### src/rtl/frigate_xo_startup_ctrl.sv
// frigate_xo_startup_ctrl: crystal oscillator enable / bias / qualify / run sequencer.
// Define FRIGATE_XO_AUTORETRY_EN to let FAULT retry from BIAS up to MAX_RETRY times.
module frigate_xo_startup_ctrl #(
   parameter int CNT_W        = 16,
   parameter int STARTUP_CYC  = 16000,
   parameter int STABLE_EDGES = 64,
   parameter int TIMEOUT_CYC  = 65535,
   parameter int LOSS_CYC     = 2048,
   parameter int RETRY_CYC    = 4096,
   parameter int MAX_RETRY    = 3
) (
   input  logic       clk,
   input  logic       reset,
   input  logic       xo_req,
   input  logic       xo_dout,
   output logic       xo_ena,
   output logic       xo_standby,
   output logic       xo_ready,
   output logic       xo_fault,
   output logic [2:0] xo_state
);

   localparam int RW =
      (MAX_RETRY < 1) ? 1 : $clog2(MAX_RETRY + 1);

   localparam logic [CNT_W-1:0] BIAS_LIM =
      CNT_W'(STARTUP_CYC - 1);
   localparam logic [CNT_W-1:0] EDGE_LIM =
      CNT_W'(STABLE_EDGES - 1);
   localparam logic [CNT_W-1:0] TMO_LIM =
      CNT_W'(TIMEOUT_CYC - 1);
   localparam logic [CNT_W-1:0] LOSS_LIM =
      CNT_W'(LOSS_CYC - 1);
   localparam logic [CNT_W-1:0] RTRY_LIM =
      CNT_W'(RETRY_CYC - 1);
   localparam logic [RW-1:0] RETRY_MAX =
      RW'(MAX_RETRY);

`ifdef FRIGATE_XO_AUTORETRY_EN
   localparam logic AUTORETRY = 1'b1;
`else
   localparam logic AUTORETRY = 1'b0;
`endif

   typedef enum logic [2:0] {
      S_IDLE  = 3'd0,
      S_BIAS  = 3'd1,
      S_WAIT  = 3'd2,
      S_RUN   = 3'd3,
      S_FAULT = 3'd4
   } state_t;

   state_t           state_q;
   state_t           state_d;
   logic [CNT_W-1:0] cyc_q;
   logic [CNT_W-1:0] cyc_d;
   logic [CNT_W-1:0] edg_q;
   logic [CNT_W-1:0] edg_d;
   logic [RW-1:0]    retry_q;
   logic [RW-1:0]    retry_d;

   logic ena_q;
   logic ena_d;
   logic stby_q;
   logic stby_d;
   logic rdy_q;
   logic rdy_d;
   logic flt_q;
   logic flt_d;

   logic sync1_q;
   logic sync2_q;
   logic sync3_q;
   logic dout_edge;

   // Counters stop at all-ones instead of wrapping.
   function automatic logic [CNT_W-1:0] sat_inc(
      input logic [CNT_W-1:0] v
   );
      return (v == '1) ? v : v + CNT_W'(1);
   endfunction

   // Bring xo_dout into clk domain; third flop gives the previous value.
   always_ff @(posedge clk or posedge reset) begin
      if (reset) begin
         sync1_q <= 1'b0;
         sync2_q <= 1'b0;
         sync3_q <= 1'b0;
      end else begin
         sync1_q <= xo_dout;
         sync2_q <= sync1_q;
         sync3_q <= sync2_q;
      end
   end

   assign dout_edge = sync2_q & ~sync3_q;

   // State, counters and registered outputs.
   always_ff @(posedge clk or posedge reset) begin
      if (reset) begin
         state_q <= S_IDLE;
         cyc_q   <= '0;
         edg_q   <= '0;
         retry_q <= '0;
         ena_q   <= 1'b0;
         stby_q  <= 1'b0;
         rdy_q   <= 1'b0;
         flt_q   <= 1'b0;
      end else begin
         state_q <= state_d;
         cyc_q   <= cyc_d;
         edg_q   <= edg_d;
         retry_q <= retry_d;
         ena_q   <= ena_d;
         stby_q  <= stby_d;
         rdy_q   <= rdy_d;
         flt_q   <= flt_d;
      end
   end

   // Next state, counter updates, and outputs decoded from the next state.
   always_comb begin
      state_d = state_q;
      cyc_d   = sat_inc(cyc_q);
      edg_d   = edg_q;
      retry_d = retry_q;

      unique case (state_q)
         S_IDLE: begin
            cyc_d = '0;
            edg_d = '0;
            if (xo_req) begin
               state_d = S_BIAS;
            end
         end
         S_BIAS: begin
            if (cyc_q == BIAS_LIM) begin
               state_d = S_WAIT;
               cyc_d   = '0;
               edg_d   = '0;
            end
         end
         S_WAIT: begin
            if (dout_edge) begin
               edg_d = sat_inc(edg_q);
            end
            // Qualification beats timeout on the same cycle.
            if (dout_edge && edg_q == EDGE_LIM) begin
               state_d = S_RUN;
               cyc_d   = '0;
               edg_d   = '0;
               retry_d = '0;
            end else if (cyc_q == TMO_LIM) begin
               state_d = S_FAULT;
               cyc_d   = '0;
               edg_d   = '0;
            end
         end
         S_RUN: begin
            // cyc_q is the gap since the last edge.
            if (dout_edge) begin
               cyc_d = '0;
            end else if (cyc_q == LOSS_LIM) begin
               state_d = S_FAULT;
               cyc_d   = '0;
            end
         end
         S_FAULT: begin
            if (AUTORETRY &&
                cyc_q >= RTRY_LIM &&
                retry_q < RETRY_MAX) begin
               state_d = S_BIAS;
               cyc_d   = '0;
               retry_d = retry_q + RW'(1);
            end
         end
         default: begin
            state_d = S_IDLE;
            cyc_d   = '0;
            edg_d   = '0;
         end
      endcase

      // Dropping the request wins over anything above.
      if (!xo_req) begin
         state_d = S_IDLE;
         cyc_d   = '0;
         edg_d   = '0;
         retry_d = '0;
      end

      ena_d  = 1'b0;
      stby_d = 1'b0;
      rdy_d  = 1'b0;
      flt_d  = 1'b0;
      unique case (state_d)
         S_BIAS: begin
            ena_d  = 1'b1;
            stby_d = 1'b1;
         end
         S_WAIT: begin
            ena_d = 1'b1;
         end
         S_RUN: begin
            ena_d = 1'b1;
            rdy_d = 1'b1;
         end
         S_FAULT: begin
            flt_d = 1'b1;
         end
         default: begin
            ena_d = 1'b0;
         end
      endcase
   end

   assign xo_ena     = ena_q;
   assign xo_standby = stby_q;
   assign xo_ready   = rdy_q;
   assign xo_fault   = flt_q;
   assign xo_state   = state_q;

endmodule

### config.mk
export PLATFORM = ihp-sg13g2
export DESIGN_NAME = frigate_xo_startup_ctrl
export DESIGN_NICKNAME = d
export VERILOG_FILES = /design/src/rtl/frigate_xo_startup_ctrl.sv
export SDC_FILE = /design/constraint.sdc
export NUM_CORES = 1
export LEC_CHECK = 0
export BUFFER_PORTS_ARGS = -buffer_cell sg13g2_buf_2
export CORE_UTILIZATION = 54
export CTS_CLUSTER_SIZE = 7
export DETAILED_ROUTE_END_ITERATION = 8
export PLACE_DENSITY = 0.81
export RECOVER_POWER = 100
export SYNTH_ARGS = -nofsm -noshare
export SYNTH_HDL_FRONTEND = slang
export SYNTH_SLANG_ARGS = --single-unit
### constraint.sdc
create_clock -name clk -period 1.4 [get_ports clk]
set_input_delay 0.07 -clock clk [delete_from_list [all_inputs] [get_ports clk]]
set_output_delay 0.07 -clock clk [all_outputs]
set_load 0.02 [all_outputs]
==> After elaboration in Yosys (flattened, before gate mapping) <==
Cells that the tools add are included.
{ "classes": {"n_mux": 26, "n_addsub": 2, "reduce_logical": 5, "n_bitwise": 2, "n_eq_ne": 18} }
{ "ops": {"columns": ["operator", "n"], "rows": [
  ["$mux W16", 13],
  ["$pmux W16 S4", 1],
  ["$eq A16 B16 Y1 const B", 3],
  ["$pmux W16 S3", 1],
  ["$add A16 B1 Y16 const B", 2],
  ["$mux W3", 6],
  ["$eq A16 B11 Y1 const B", 1],
  ["$eq A16 B14 Y1 const B", 1],
  ["$eq A16 B6 Y1 const B", 1],
  ["$pmux W3 S5", 1],
  ["$eq A3 B2 Y1 const B", 4],
  ["$ne A5 B5 Y1 const B", 2],
  ["$eq A3 B1 Y1 const B", 2],
  ["$eq A3 B3 Y1 const B", 2],
  ["$mux W1", 4],
  ["$reduce_and A4 Y1", 1],
  ["$logic_not A3 Y1", 1],
  ["$ne A3 B3 Y1 const B", 1],
  ["$reduce_or A3 Y1", 1],
  ["$ne A2 B2 Y1 const B", 1],
  ["$reduce_or A2 Y1", 1],
  ["$and A1 B1 Y1", 1],
  ["$logic_and A1 B1 Y1", 1],
  ["$not A1 Y1", 1]
]} }
{ "totals": {"input_bits": 4, "regBits": 42, "out_inout_bits": 7, "word_cells": 63} }

==> Logic depth before layout (Yosys ltp) <==
Gate-level depths: netlist of run 1.
{ "depth": {"depth_word": 9, "ltp_mapped": 7} }

==> Worst setup path after synthesis of run 1 <==
Ideal clock, no wire load.
{ "synth_timing": {"path_kind": "register to register", "startpoint": "register cyc_q[4]", "endpoint": "register cyc_q[7]", "arrival_ps": 1256, "t_required_ps": 1270, "synth_period_minus_slack_ps": 1386, "n_path_buf": 0, "stages_incl_launch_ff": 7, "setup_slack_ps": 14, "cell_sequence": "dfrbpq_1 > nand4_1 > nor4_2 > a221oi_1 > or3_1 > o21ai_1 > nor3_1"} }
{ "synth_between": {"elab_chain_cells": 6, "elab_cells_between_ends": 13, "cone_classes": "add/sub (1); eq/ne (4); mux (8)"} }
{ "synth_rtl": {"columns": ["element", "line_no", "text"], "rows": [
  ["start: declaration", "55", "logic [CNT_W-1:0] cyc_q;"],
  ["start signal: assignment", "111", "cyc_q <= cyc_d;"],
  ["$add A16 B1 Y16 / $eq A16 B16 Y1 (equally long branches)", "80", "return (v == '1) ? v : v + CNT_W'(1);"],
  ["$mux W16", "80", null],
  ["$mux W16, on equally long branches", "163, 153", null],
  ["$mux W16, on equally long branches", "161, 148", null],
  ["$pmux W16 S4 (*)", "128", "unique case (state_q)"],
  ["$mux W16 (*)", "185", "if (!xo_req) begin"],
  ["named net cyc_d[7]", "56", "logic [CNT_W-1:0] cyc_d;"]
]} }
Mark *: on every way through the listed nets, which the timed path passes. The rest lies on a longest branch.
A chain may end at the register's enable or synchronous reset.

==> Worst setup path after layout of run 1 <==
{ "layout_timing": {"startpoint": "register edg_q[8]", "endpoint": "register cyc_q[4]"} }
{ "layout_between": {"elab_chain_cells": 5} }
{ "layout_rtl": {"columns": ["element", "line_no", "text"], "rows": [
  ["start: declaration", "57", "logic [CNT_W-1:0] edg_q;"],
  ["start signal: assignment", "112", "edg_q <= edg_d;"],
  ["$eq A16 B6 Y1", "148", "if (dout_edge && edg_q == EDGE_LIM) begin"],
  ["$logic_and A1 B1 Y1", "148", null],
  ["$mux W16", "148", null],
  ["$pmux W16 S4", "128", null],
  ["$mux W16", "185", null],
  ["named net cyc_d[4]", "56", null]
]} }
The timed path passes the listed nets, and every way through them passes these cells.

==> results.yml, run 1 <==
clocking:
  h-tree-depth: 3
  clkLatencyLatePin_ns: 0.22
  cts_tree: "done"
  cts_buffers: 9
  cts.sinks: 41
  clk_pin_slew_ns: 0.04
  cts_root_buf: "buf_4"
  clk_path_buf_depth: 2
drt:
  drt_iter0_markers: 118
  wl_metal4_um: 312
  drtAntennaViolNets: 0
  routed_wl_um: 7230
  drt-vias-per-instance: 6.25
  drt_pass1_iterations: 4
  vias: 2136
  drc: 0
  route.detailed.wl_per_inst_um: 21.1
  wl_metal2_um: 3800
  metal3WireLength_um: 3120
floorplan:
  die_w_um: 123
  tap_cells: 0
  rows: 22
  io_pins: 11
  die_h_um: 123
  start_util_pct: 57.3
  core_area_um2: 7220
  dieArea_um2: 15000
layout:
  multi_input_area_um2: 2050
  area.growth.synth_to_final_pct: 17.4
  finalNetCount: 341
  antenna_cells: 0
  final_layout_size_suffix_gt1_share_pct: 12.6
  finalCoreUtilization_pct: 67.2
  regArea_um2: 2020
  fillers: 374
  stdcell_area_um2: 4860
  instances_no_fill: 342
placed_design:
  dpl.hpwl_um: 5210
  place_congestion: 0.464
  dp_cells: 318
  numPortBuffers: 10
  postPlaceCellArea_um2: 4520
logic_synthesis:
  synth_ff_type: "dfrbpq_1"
  synth_compound_area_share_pct: 16.9
  yosys-top-cells-area: "dfrbpq_1, a21oi_1, nand2_1"
  synth_comb_area_leader: "simple AND/OR/NAND/NOR gates"
  avgSynthCellArea_um2: 15.5
  synth_nets: 271
  ys_ff_latch: 41
  synth_top_cell_by_area: "dfrbpq_1"
  synth_top_area_share_pct: 48.6
  yosysWarnings: 1
  synth.area.mux_share_pct: 0
  synth.most_common_cell: "dfrbpq_1"
  synth_cell_type_count: 31
  ys_seq_area_share_pct: 48.6
  netlist_instances: 267
  synth_xor_xnor_area_share_pct: 3.16
  syn-cell-area_um2: 4140
  synth_common_cells: "dfrbpq_1, a21oi_1, nand2_1, nor2_1, inv_1"
  synthSimpleGateAreaFrac_pct: 27.8
global_route:
  grt_pass1_wl_um: 11600
  grt_use_total_pct: 6.55
  grt-ovfl-total: 0
  grt_max_degree: 9
  grt_pass1_vias: 2070
  antenna_found_initial: 0
power:
  power.leakage_nw: 167
  powerDensity_nw_per_um2: 458
  peakVddDrop_mv: 4.06
sta:
  slew_headroom_pct: 89.4
  fmax_mhz: 746
  finClkSkew_ns: 0.00468
  rsz0062_at_grt: "yes"
  finalSetupViolations: 0
  holdWs_ns: 0.0544
  maxSlewViolCount: 0
  fin_crit_ns: 1.34
  final-hold-violation-count: 0
  drv_fanout: 0
  fin_crit_sh_pct: 95.8
  tightest_slew_ns: 0.266
hold_path:
  hp-class: "in -> reg"
worst_setup_path:
  worstPathArrival_ns: 1.44
  rrSetupSlack_ns: 0.06
  crit_fanout: 8
  worstPathRequired_ns: 1.50
  crit_type: "reg -> reg"
  cp-start-kind: "register"
  crit_path_end_kind: "register"
status:
  status: "finished, final reports clean"
flow_run:
  drv_cap: 0
cell families after synthesis:
kind of cell	count (synthesis)
buffers and inverters	24
DFF	41
and+or+nand+nor	123
xor gates and xnor gates	9
AOI/OAI and AO/OA	70
sequential cells by signal, indices dropped and copies added (netlist names):
name / cells
xo_ena: 1
sync1_q: 1
xo_standby: 1
sync2_q: 1
xo_ready: 1
sync3_q: 1
xo_state: 2
cyc_q: 16
xo_fault: 1
edg_q: 16
path summary, 6_finish.rpt:
| path | startpoint | endpoint | depth (start not counted) |
|---|---|---|---|
| min in group asynchronous | reset | xo_fault$_DFF_PP0_ | 2 |
| max in group asynchronous | reset | edg_q[9]$_DFFE_PP0P_ | 3 |
| worst max-delay path | edg_q[8]$_DFFE_PP0P_ | cyc_q[4]$_DFF_PP0_ | 7 |
| worst min-delay path | xo_req | xo_ready$_DFF_PP0_ | 2 |
| worst max register to register | edg_q[8]$_DFFE_PP0P_ | cyc_q[4]$_DFF_PP0_ | 7 |
| worst min register to register | sync1_q$_DFF_PP0_ | sync2_q$_DFF_PP0_ | 0 |
cell usage in the layout, fill, tap and decap left out, types with 6 or more instances in the layout:
cell type	synthesis	layout
a21oi_1	35	33
a22oi_1	12	12
and2_1	6	6
buf_1	3	52
buf_2	1	9
buf_4	1	10
dfrbpq_1	41	36
inv_1	19	26
nand2_1	25	24
nand2b_1	9	9
nand3_1	15	15
nand4_1	7	7
nor2_1	21	21
nor3_1	8	6
o21ai_1	13	13
metrics by stage:
step | setup TNS (ns) | setup WS [ns] | power (mW)
final | 0 | 0.0589 | 2.23
after global placement | 0 | 0.0370 | 1.72
after CTS | 0 | 0.00574 | 2.23
after floorplan | 0 | 0.0141 | 1.69
after global routing | -0.302 | -0.0412 | 2.30
after detailed placement | 0 | 0.0176 | 1.72
report_power, final:
part           internal [mW]  total, mW  switching, mW
registers               1.60       1.61        0.00930
clock network          0.251      0.514          0.263
logic                 0.0341     0.0983         0.0642
worst max-delay path: stages, from the launching register on:
cell	delay (ns)
dfrbpq_1	0.22
nor4_2	0.18
and3_1	0.19
a221oi_1	0.10
or3_1	0.17
o21ai_1	0.15
buf_4	0.17
a21oi_1	0.04
area by class of cell:
class                      instances  area share [%]
clock buffer                       9            2.69
clock inverter                     7           0.784
inverter                          19            2.13
multi-input combinational        202            42.3
sequential                        41            41.5
timing repair buffer              64            10.6
layer usage:
layer / GRT usage, % / vias to the layer above / share of wire [%]
Metal5: 0 / - / 0
Metal4: 0 / 0 / 4.3
Metal3: 10.1 / 69 / 43
Metal2: 17.0 / 937 / 53
Metal1: - / 1130 / -
what timing repair did:
item,4_1_cts,5_1_grt
pin swaps,0,11
setup endpoints to repair,2,32
hold buffers,1,0
resized for setup,1,20
setup buffers,0,7
endpoints found under the hold margin,1,0
(Power assumes the default switching activity.)
==> inputs of run 2 (changes only) <==
Clock period 1.4 ns to 1.1 ns, I/O delays scaled along.
==> results.yml, run 2 (synthesized netlist as in run 1, its figures left out) <==
status:
  status: "complete, but fails checks"
  violations: "negative setup slack"
sta:
  fin_crit_sh_pct: 131
  drv_fanout: 0
  rsz0062_at_grt: "yes"
  fin_crit_ns: 1.44
  slew_headroom_pct: 90.4
  fmax_mhz: 696
  final-hold-violation-count: 0
  finalSetupViolations: 38
  finClkSkew_ns: 0.00543
  setup_ws_ns: -0.336
  tightest_slew_ns: 0.240
  maxSlewViolCount: 0
layout:
  final_common_cell: "buf_1"
  fillers: 335
  finalCoreUtilization_pct: 74.5
  regArea_um2: 2030
  antenna_cells: 0
  finalNetCount: 404
  final_layout_size_suffix_gt1_share_pct: 16.8
  final_cell_mix: "buf_1, dfrbpq_1, a21oi_1"
  multi_input_area_um2: 2090
  area.growth.synth_to_final_pct: 30.1
power:
  swShare_pct: 16.2
  p_int_mw: 2.42
  power.switching_uw: 466
  power.leakage_nw: 142
  powerDensity_nw_per_um2: 536
  combPwrFrac_pct: 5.0
  clkPwrFrac_pct: 23.8
  total_power_mw: 2.88
  peakVddDrop_mv: 5.72
  p_seq_share_pct: 71.3
clocking:
  clkLatencyLatePin_ns: 0.23
  clk_path_buf_depth: 2
  cts.sinks: 41
  cts_root_buf: "buf_4"
  cts_buffers: 9
  h-tree-depth: 3
  cts_tree: "done"
  clk_pin_slew_ns: 0.05
worst_setup_path:
  worstPathArrival_ns: 1.54
  worstPathRequired_ns: 1.21
  cp_slowest_cell: "nor4_2"
  endpoint: "cyc_q[5]$_DFF_PP0_"
  cp_cell_sequence: "nand4_1, nor4_2, a221oi_1, or3_1, o21ai_1, buf_2, a21oi_1"
  cp-start-kind: "register"
  crit_path_end_kind: "register"
  crit_fanout: 6
  crit_type: "reg -> reg"
  r2r_cells: 7
  startpoint: "cyc_q[5]$_DFF_PP0_"
  reg2reg_from: "cyc_q[5]$_DFF_PP0_"
  critPathMaxStageDelay_ns: 0.21
  rrSetupSlack_ns: -0.34
  rr_endpoint: "cyc_q[5]$_DFF_PP0_"
floorplan:
  rows: 22
  die_w_um: 123
  tap_cells: 0
  die_h_um: 123
  dieArea_um2: 15000
  io_pins: 11
  start_util_pct: 57.3
  core_area_um2: 7220
global_route:
  grt_max_degree: 9
  grt_pass1_vias: 2413
  grt_pass1_wl_um: 13800
  grt_use_total_pct: 7.79
  antenna_found_initial: 0
  grt-ovfl-total: 0
flow_run:
  drv_cap: 0
drt:
  drt_pass1_iterations: 4
  drtAntennaViolNets: 0
  drt-vias-per-instance: 5.89
  routed_wl_um: 8340
  drc: 0
  vias: 2387
  drt_iter0_markers: 79
  route.detailed.wl_per_inst_um: 20.6
placed_design:
  numPortBuffers: 10
  place_congestion: 0.475
  dpl.hpwl_um: 6220
hold_path:
  hp-class: "in -> reg"
## run 2: cell count changes in the layout (fill, tap and decap cells not counted), moves of 2 or more
cell | previous run | this run
nor2_1 | 21 | 19
nor2_2 | 1 | 3
a21oi_2 | 2 | 8
buf_2 | 9 | 20
buf_1 | 52 | 102
dfrbpq_1 | 36 | 31
dfrbpq_2 | 5 | 10
buf_4 | 10 | 13
a21oi_1 | 33 | 27
## run 2: how the worst min path moves through the flow
stage / from / end / slack, ns / depth (start not counted)
2_1_floorplan: xo_dout / sync1_q$_DFF_PP0_ / 0.09 / 0
3_3_place_gp: xo_dout / sync1_q$_DFF_PP0_ / 0.15 / 1
3_5_place_dp: xo_dout / sync1_q$_DFF_PP0_ / 0.15 / 1
4_1_cts: reset / cyc_q[8]$_DFF_PP0_ / 0.12 / 3
5_1_grt: xo_req / xo_ready$_DFF_PP0_ / 0.14 / 3
6_report: xo_req / xo_ready$_DFF_PP0_ / 0.15 / 3
## run 2: layer usage
| metal | part of all wire [%] | wire [µm] | track usage [%] |
|---|---|---|---|
| Metal2 | 54 | 4500 | 20.4 |
| Metal3 | 41 | 3450 | 11.7 |
| Metal5 | 0 | 0 | 0 |
| Metal4 | 4.7 | 388 | 0.154 |
## run 2: power by group through the flow
stage | registers (mW) | logic (mW) | clock network (mW)
floorplan | 2.08 | 0.0672 | 0
global placement | 2.08 | 0.131 | 0
detailed placement | 2.08 | 0.136 | 0
CTS | 2.05 | 0.143 | 0.697
global route | 2.05 | 0.159 | 0.767
finish | 2.05 | 0.143 | 0.686
## run 2: worst max-delay path: cells and delay by family, from the launching register on
kind | cells | cell delay, ns
simple gates | 3 | 0.56
buf+inv | 1 | 0.16
flops | 1 | 0.20
compound gates | 3 | 0.39
## run 2: per-stage QoR
step / setup WS [ns] / instance area (µm²) / hold WS (ns) / setup TNS, ns / std cells
after CTS: -0.281 / 5360 / 0.122 / -7.68 / 402
final: -0.336 / 5380 / 0.153 / -9.89 / 405
after floorplan: -0.214 / 4190 / 0.0872 / -4.67 / 267
after global placement: -0.265 / 5090 / 0.147 / -6.82 / 382
after detailed placement: -0.299 / 5090 / 0.146 / -8.14 / 382
after global routing: -0.424 / 5380 / 0.136 / -13.03 / 405
## run 2: what timing repair did
action | CTS | global route
gates cloned | 0 | 0
hold endpoints to repair | 1 | 0
hold buffers | 1 | 0
gates resized for setup | 11 | 7
setup buffers | 5 | 5
endpoints found under the setup margin | 38 | 38
pin swaps | 17 | 8
## run 2: cell type report
cell class	count	share of cell area (%)
Multi-Input combinational cell	202	38.8
Sequential cell	41	37.7
Timing Repair Buffer	127	18.5
Clock buffer	9	2.43
Inverter	19	1.92
Clock inverter	7	0.708
==> inputs of run 3 (changes only) <==
Settings changed: ABC_AREA from default to 1, PLACE_DENSITY 0.81 to 0.77.
==> results.yml, run 3 <==
status:
  status: "complete, but fails checks"
  violations: "negative setup slack"
worst_setup_path:
  crit_path_end_kind: "register"
  rrSetupSlack_ns: -0.51
  crit_fanout: 8
  worstPathRequired_ns: 1.21
  cp-start-kind: "register"
  worstPathArrival_ns: 1.71
  crit_type: "reg -> reg"
sta:
  final-hold-violation-count: 0
  fmax_mhz: 622
  finClkSkew_ns: 0.00826
  fin_crit_sh_pct: 146
  drv_fanout: 0
  holdWs_ns: 0.0660
  finalSetupViolations: 38
  fin_crit_ns: 1.61
  rsz0062_at_grt: "yes"
  tightest_slew_ns: 0.258
  maxSlewViolCount: 0
  slew_headroom_pct: 89.7
  setup_ws_ns: -0.507
clocking:
  cts.sinks: 41
  cts_root_buf: "buf_4"
  cts_tree: "done"
  h-tree-depth: 3
  cts_buffers: 9
  clkLatencyLatePin_ns: 0.23
  clk_pin_slew_ns: 0.05
  clk_path_buf_depth: 2
logic_synthesis:
  avgSynthCellArea_um2: 13.9
  synth_compound_area_share_pct: 5.74
  yosysWarnings: 1
  synth_xor_xnor_area_share_pct: 1.79
  synth_ff_type: "dfrbpq_1"
  synth_nets: 295
  synth_top_area_share_pct: 49.6
  synth.most_common_cell: "nand2_1"
  synth_comb_area_leader: "simple AND/OR/NAND/NOR gates"
  synth_cell_type_count: 23
  ys_seq_area_share_pct: 49.6
  synthSimpleGateAreaFrac_pct: 35.7
  synth_top_cell_by_area: "dfrbpq_1"
  netlist_instances: 291
  synth.area.mux_share_pct: 0
  syn-cell-area_um2: 4050
  ys_ff_latch: 41
  synth_common_cells: "nand2_1, nor2_1, inv_1, dfrbpq_1, nor3_1"
  yosys-top-cells-area: "dfrbpq_1, nand2_1, nor2_1"
floorplan:
  tap_cells: 0
  io_pins: 11
  start_util_pct: 56.7
  rows: 22
  die_h_um: 122
  dieArea_um2: 14800
  core_area_um2: 7150
  die_w_um: 122
drt:
  vias: 2489
  drc: 0
  metal3WireLength_um: 3260
  drt-vias-per-instance: 5.52
  drtAntennaViolNets: 0
  drt_iter0_markers: 100
  wl_metal4_um: 450
  drt_pass1_iterations: 4
  wl_metal2_um: 4650
  routed_wl_um: 8370
  route.detailed.wl_per_inst_um: 18.6
global_route:
  grt_pass1_vias: 2250
  grt_pass1_wl_um: 12200
  antenna_found_initial: 0
  grt_use_total_pct: 7.40
  grt-ovfl-total: 0
  grt_max_degree: 9
layout:
  instances_no_fill: 451
  final_cell_mix: "buf_1, nand2_1, inv_1"
  stdcell_area_um2: 5610
  antenna_cells: 0
  area.growth.synth_to_final_pct: 38.5
  final_layout_size_suffix_gt1_share_pct: 20.8
  final_common_cell: "buf_1"
  finalNetCount: 450
flow_run:
  drv_cap: 0
power:
  peakVddDrop_mv: 6.77
  total_power_mw: 2.85
  power.leakage_nw: 133
  powerDensity_nw_per_um2: 508
placed_design:
  place_congestion: 0.463
  dp_cells: 403
  postPlaceCellArea_um2: 5060
  dpl.hpwl_um: 5620
  numPortBuffers: 10
hold_path:
  hp-class: "in -> async"
[run 3: cell types whose count changed in the layout (fill, tap and decap cells not counted), moves of 10 or more]
cell	delta
a21oi_1	-18
a22oi_1	-11
nand2_1	+16
nand2_2	+12
nor2_2	+13
nor3_1	+18
buf_1	+29
o21ai_1	-10
inv_1	+13
[run 3: per-stage QoR]
stage,setup WS [ns],util [%],TNS (ns)
finish,-0.507,78.5,-13.56
global route,-0.630,78.5,-17.74
CTS,-0.440,75.7,-11.25
detailed placement,-0.457,70.8,-11.60
global placement,-0.376,70.8,-9.39
floorplan,-0.562,-,-9.92
[run 3: final cells by class]
cell class / instances / area (µm²)
clock inverters: 7 / 38.1
repair buffers: 151 / 1210
fillers: 295 / 1540
inverters: 42 / 250
clock buffers: 9 / 131
multi-input cells: 201 / 1950
flip-flops and latches: 41 / 2020
[run 3: cell families (layout without fill, tap and decap cells)]
group,after synthesis,count (layout)
AND/OR/NAND/NOR,171,171
XOR/XNOR,5,5
buffers and inverters,49,209
flip-flops,41,41
AO/OA/AOI/OAI,25,25
[run 3: final timing paths]
path | cells after the start | to | from
min in group clk | 3 | xo_fault$_DFF_PP0_ | xo_req
min reg2reg | 0 | sync2_q$_DFF_PP0_ | sync1_q$_DFF_PP0_
max reg2reg | 14 | edg_q[7]$_DFFE_PP0P_ | edg_q[1]$_DFFE_PP0P_
max | 14 | edg_q[7]$_DFFE_PP0P_ | edg_q[1]$_DFFE_PP0P_
min | 2 | sync1_q$_DFF_PP0_ | reset
max in group asynchronous | 4 | edg_q[3]$_DFFE_PP0P_ | reset
[run 3: critical path, stage by stage, from the launching register on]
cell and delay (ns):
dfrbpq_2 0.19, nand2_2 0.06, nor3_2 0.10, nand4_1 0.18
nor3_2 0.12, nand4_1 0.15, nor3_2 0.11, nand3_1 0.12
nand2_1 0.07, nand2_2 0.06, nand2_2 0.07, nand2_2 0.06
buf_4 0.10, nand2_1 0.04, nand2_1 0.07
[run 3: power breakdown]
| group | total [mW] | internal (mW) | switching (mW) |
|---|---|---|---|
| clock | 0.682 | 0.320 | 0.363 |
| sequential | 2.03 | 2.02 | 0.00403 |
| combinational | 0.140 | 0.0525 | 0.0877 |
[run 3: repair_timing]
item                       4_1_cts  5_1_grt
hold endpoints to repair         1        0
setup buffers                   56       18
setup endpoints to repair       38       38
resized for setup               13       29
hold buffers                     1        0
pin swaps                        2       11
[run 3: layer usage]
| metal | share of wire (%) | track usage [%] | up-vias |
|---|---|---|---|
| Metal1 | - | - | 1293 |
| Metal2 | 56 | 18.9 | 1093 |
| Metal3 | 39 | 11.2 | 97 |
| Metal4 | 5.4 | 0.386 | 6 |
| Metal5 | 0.20 | 0 | - |
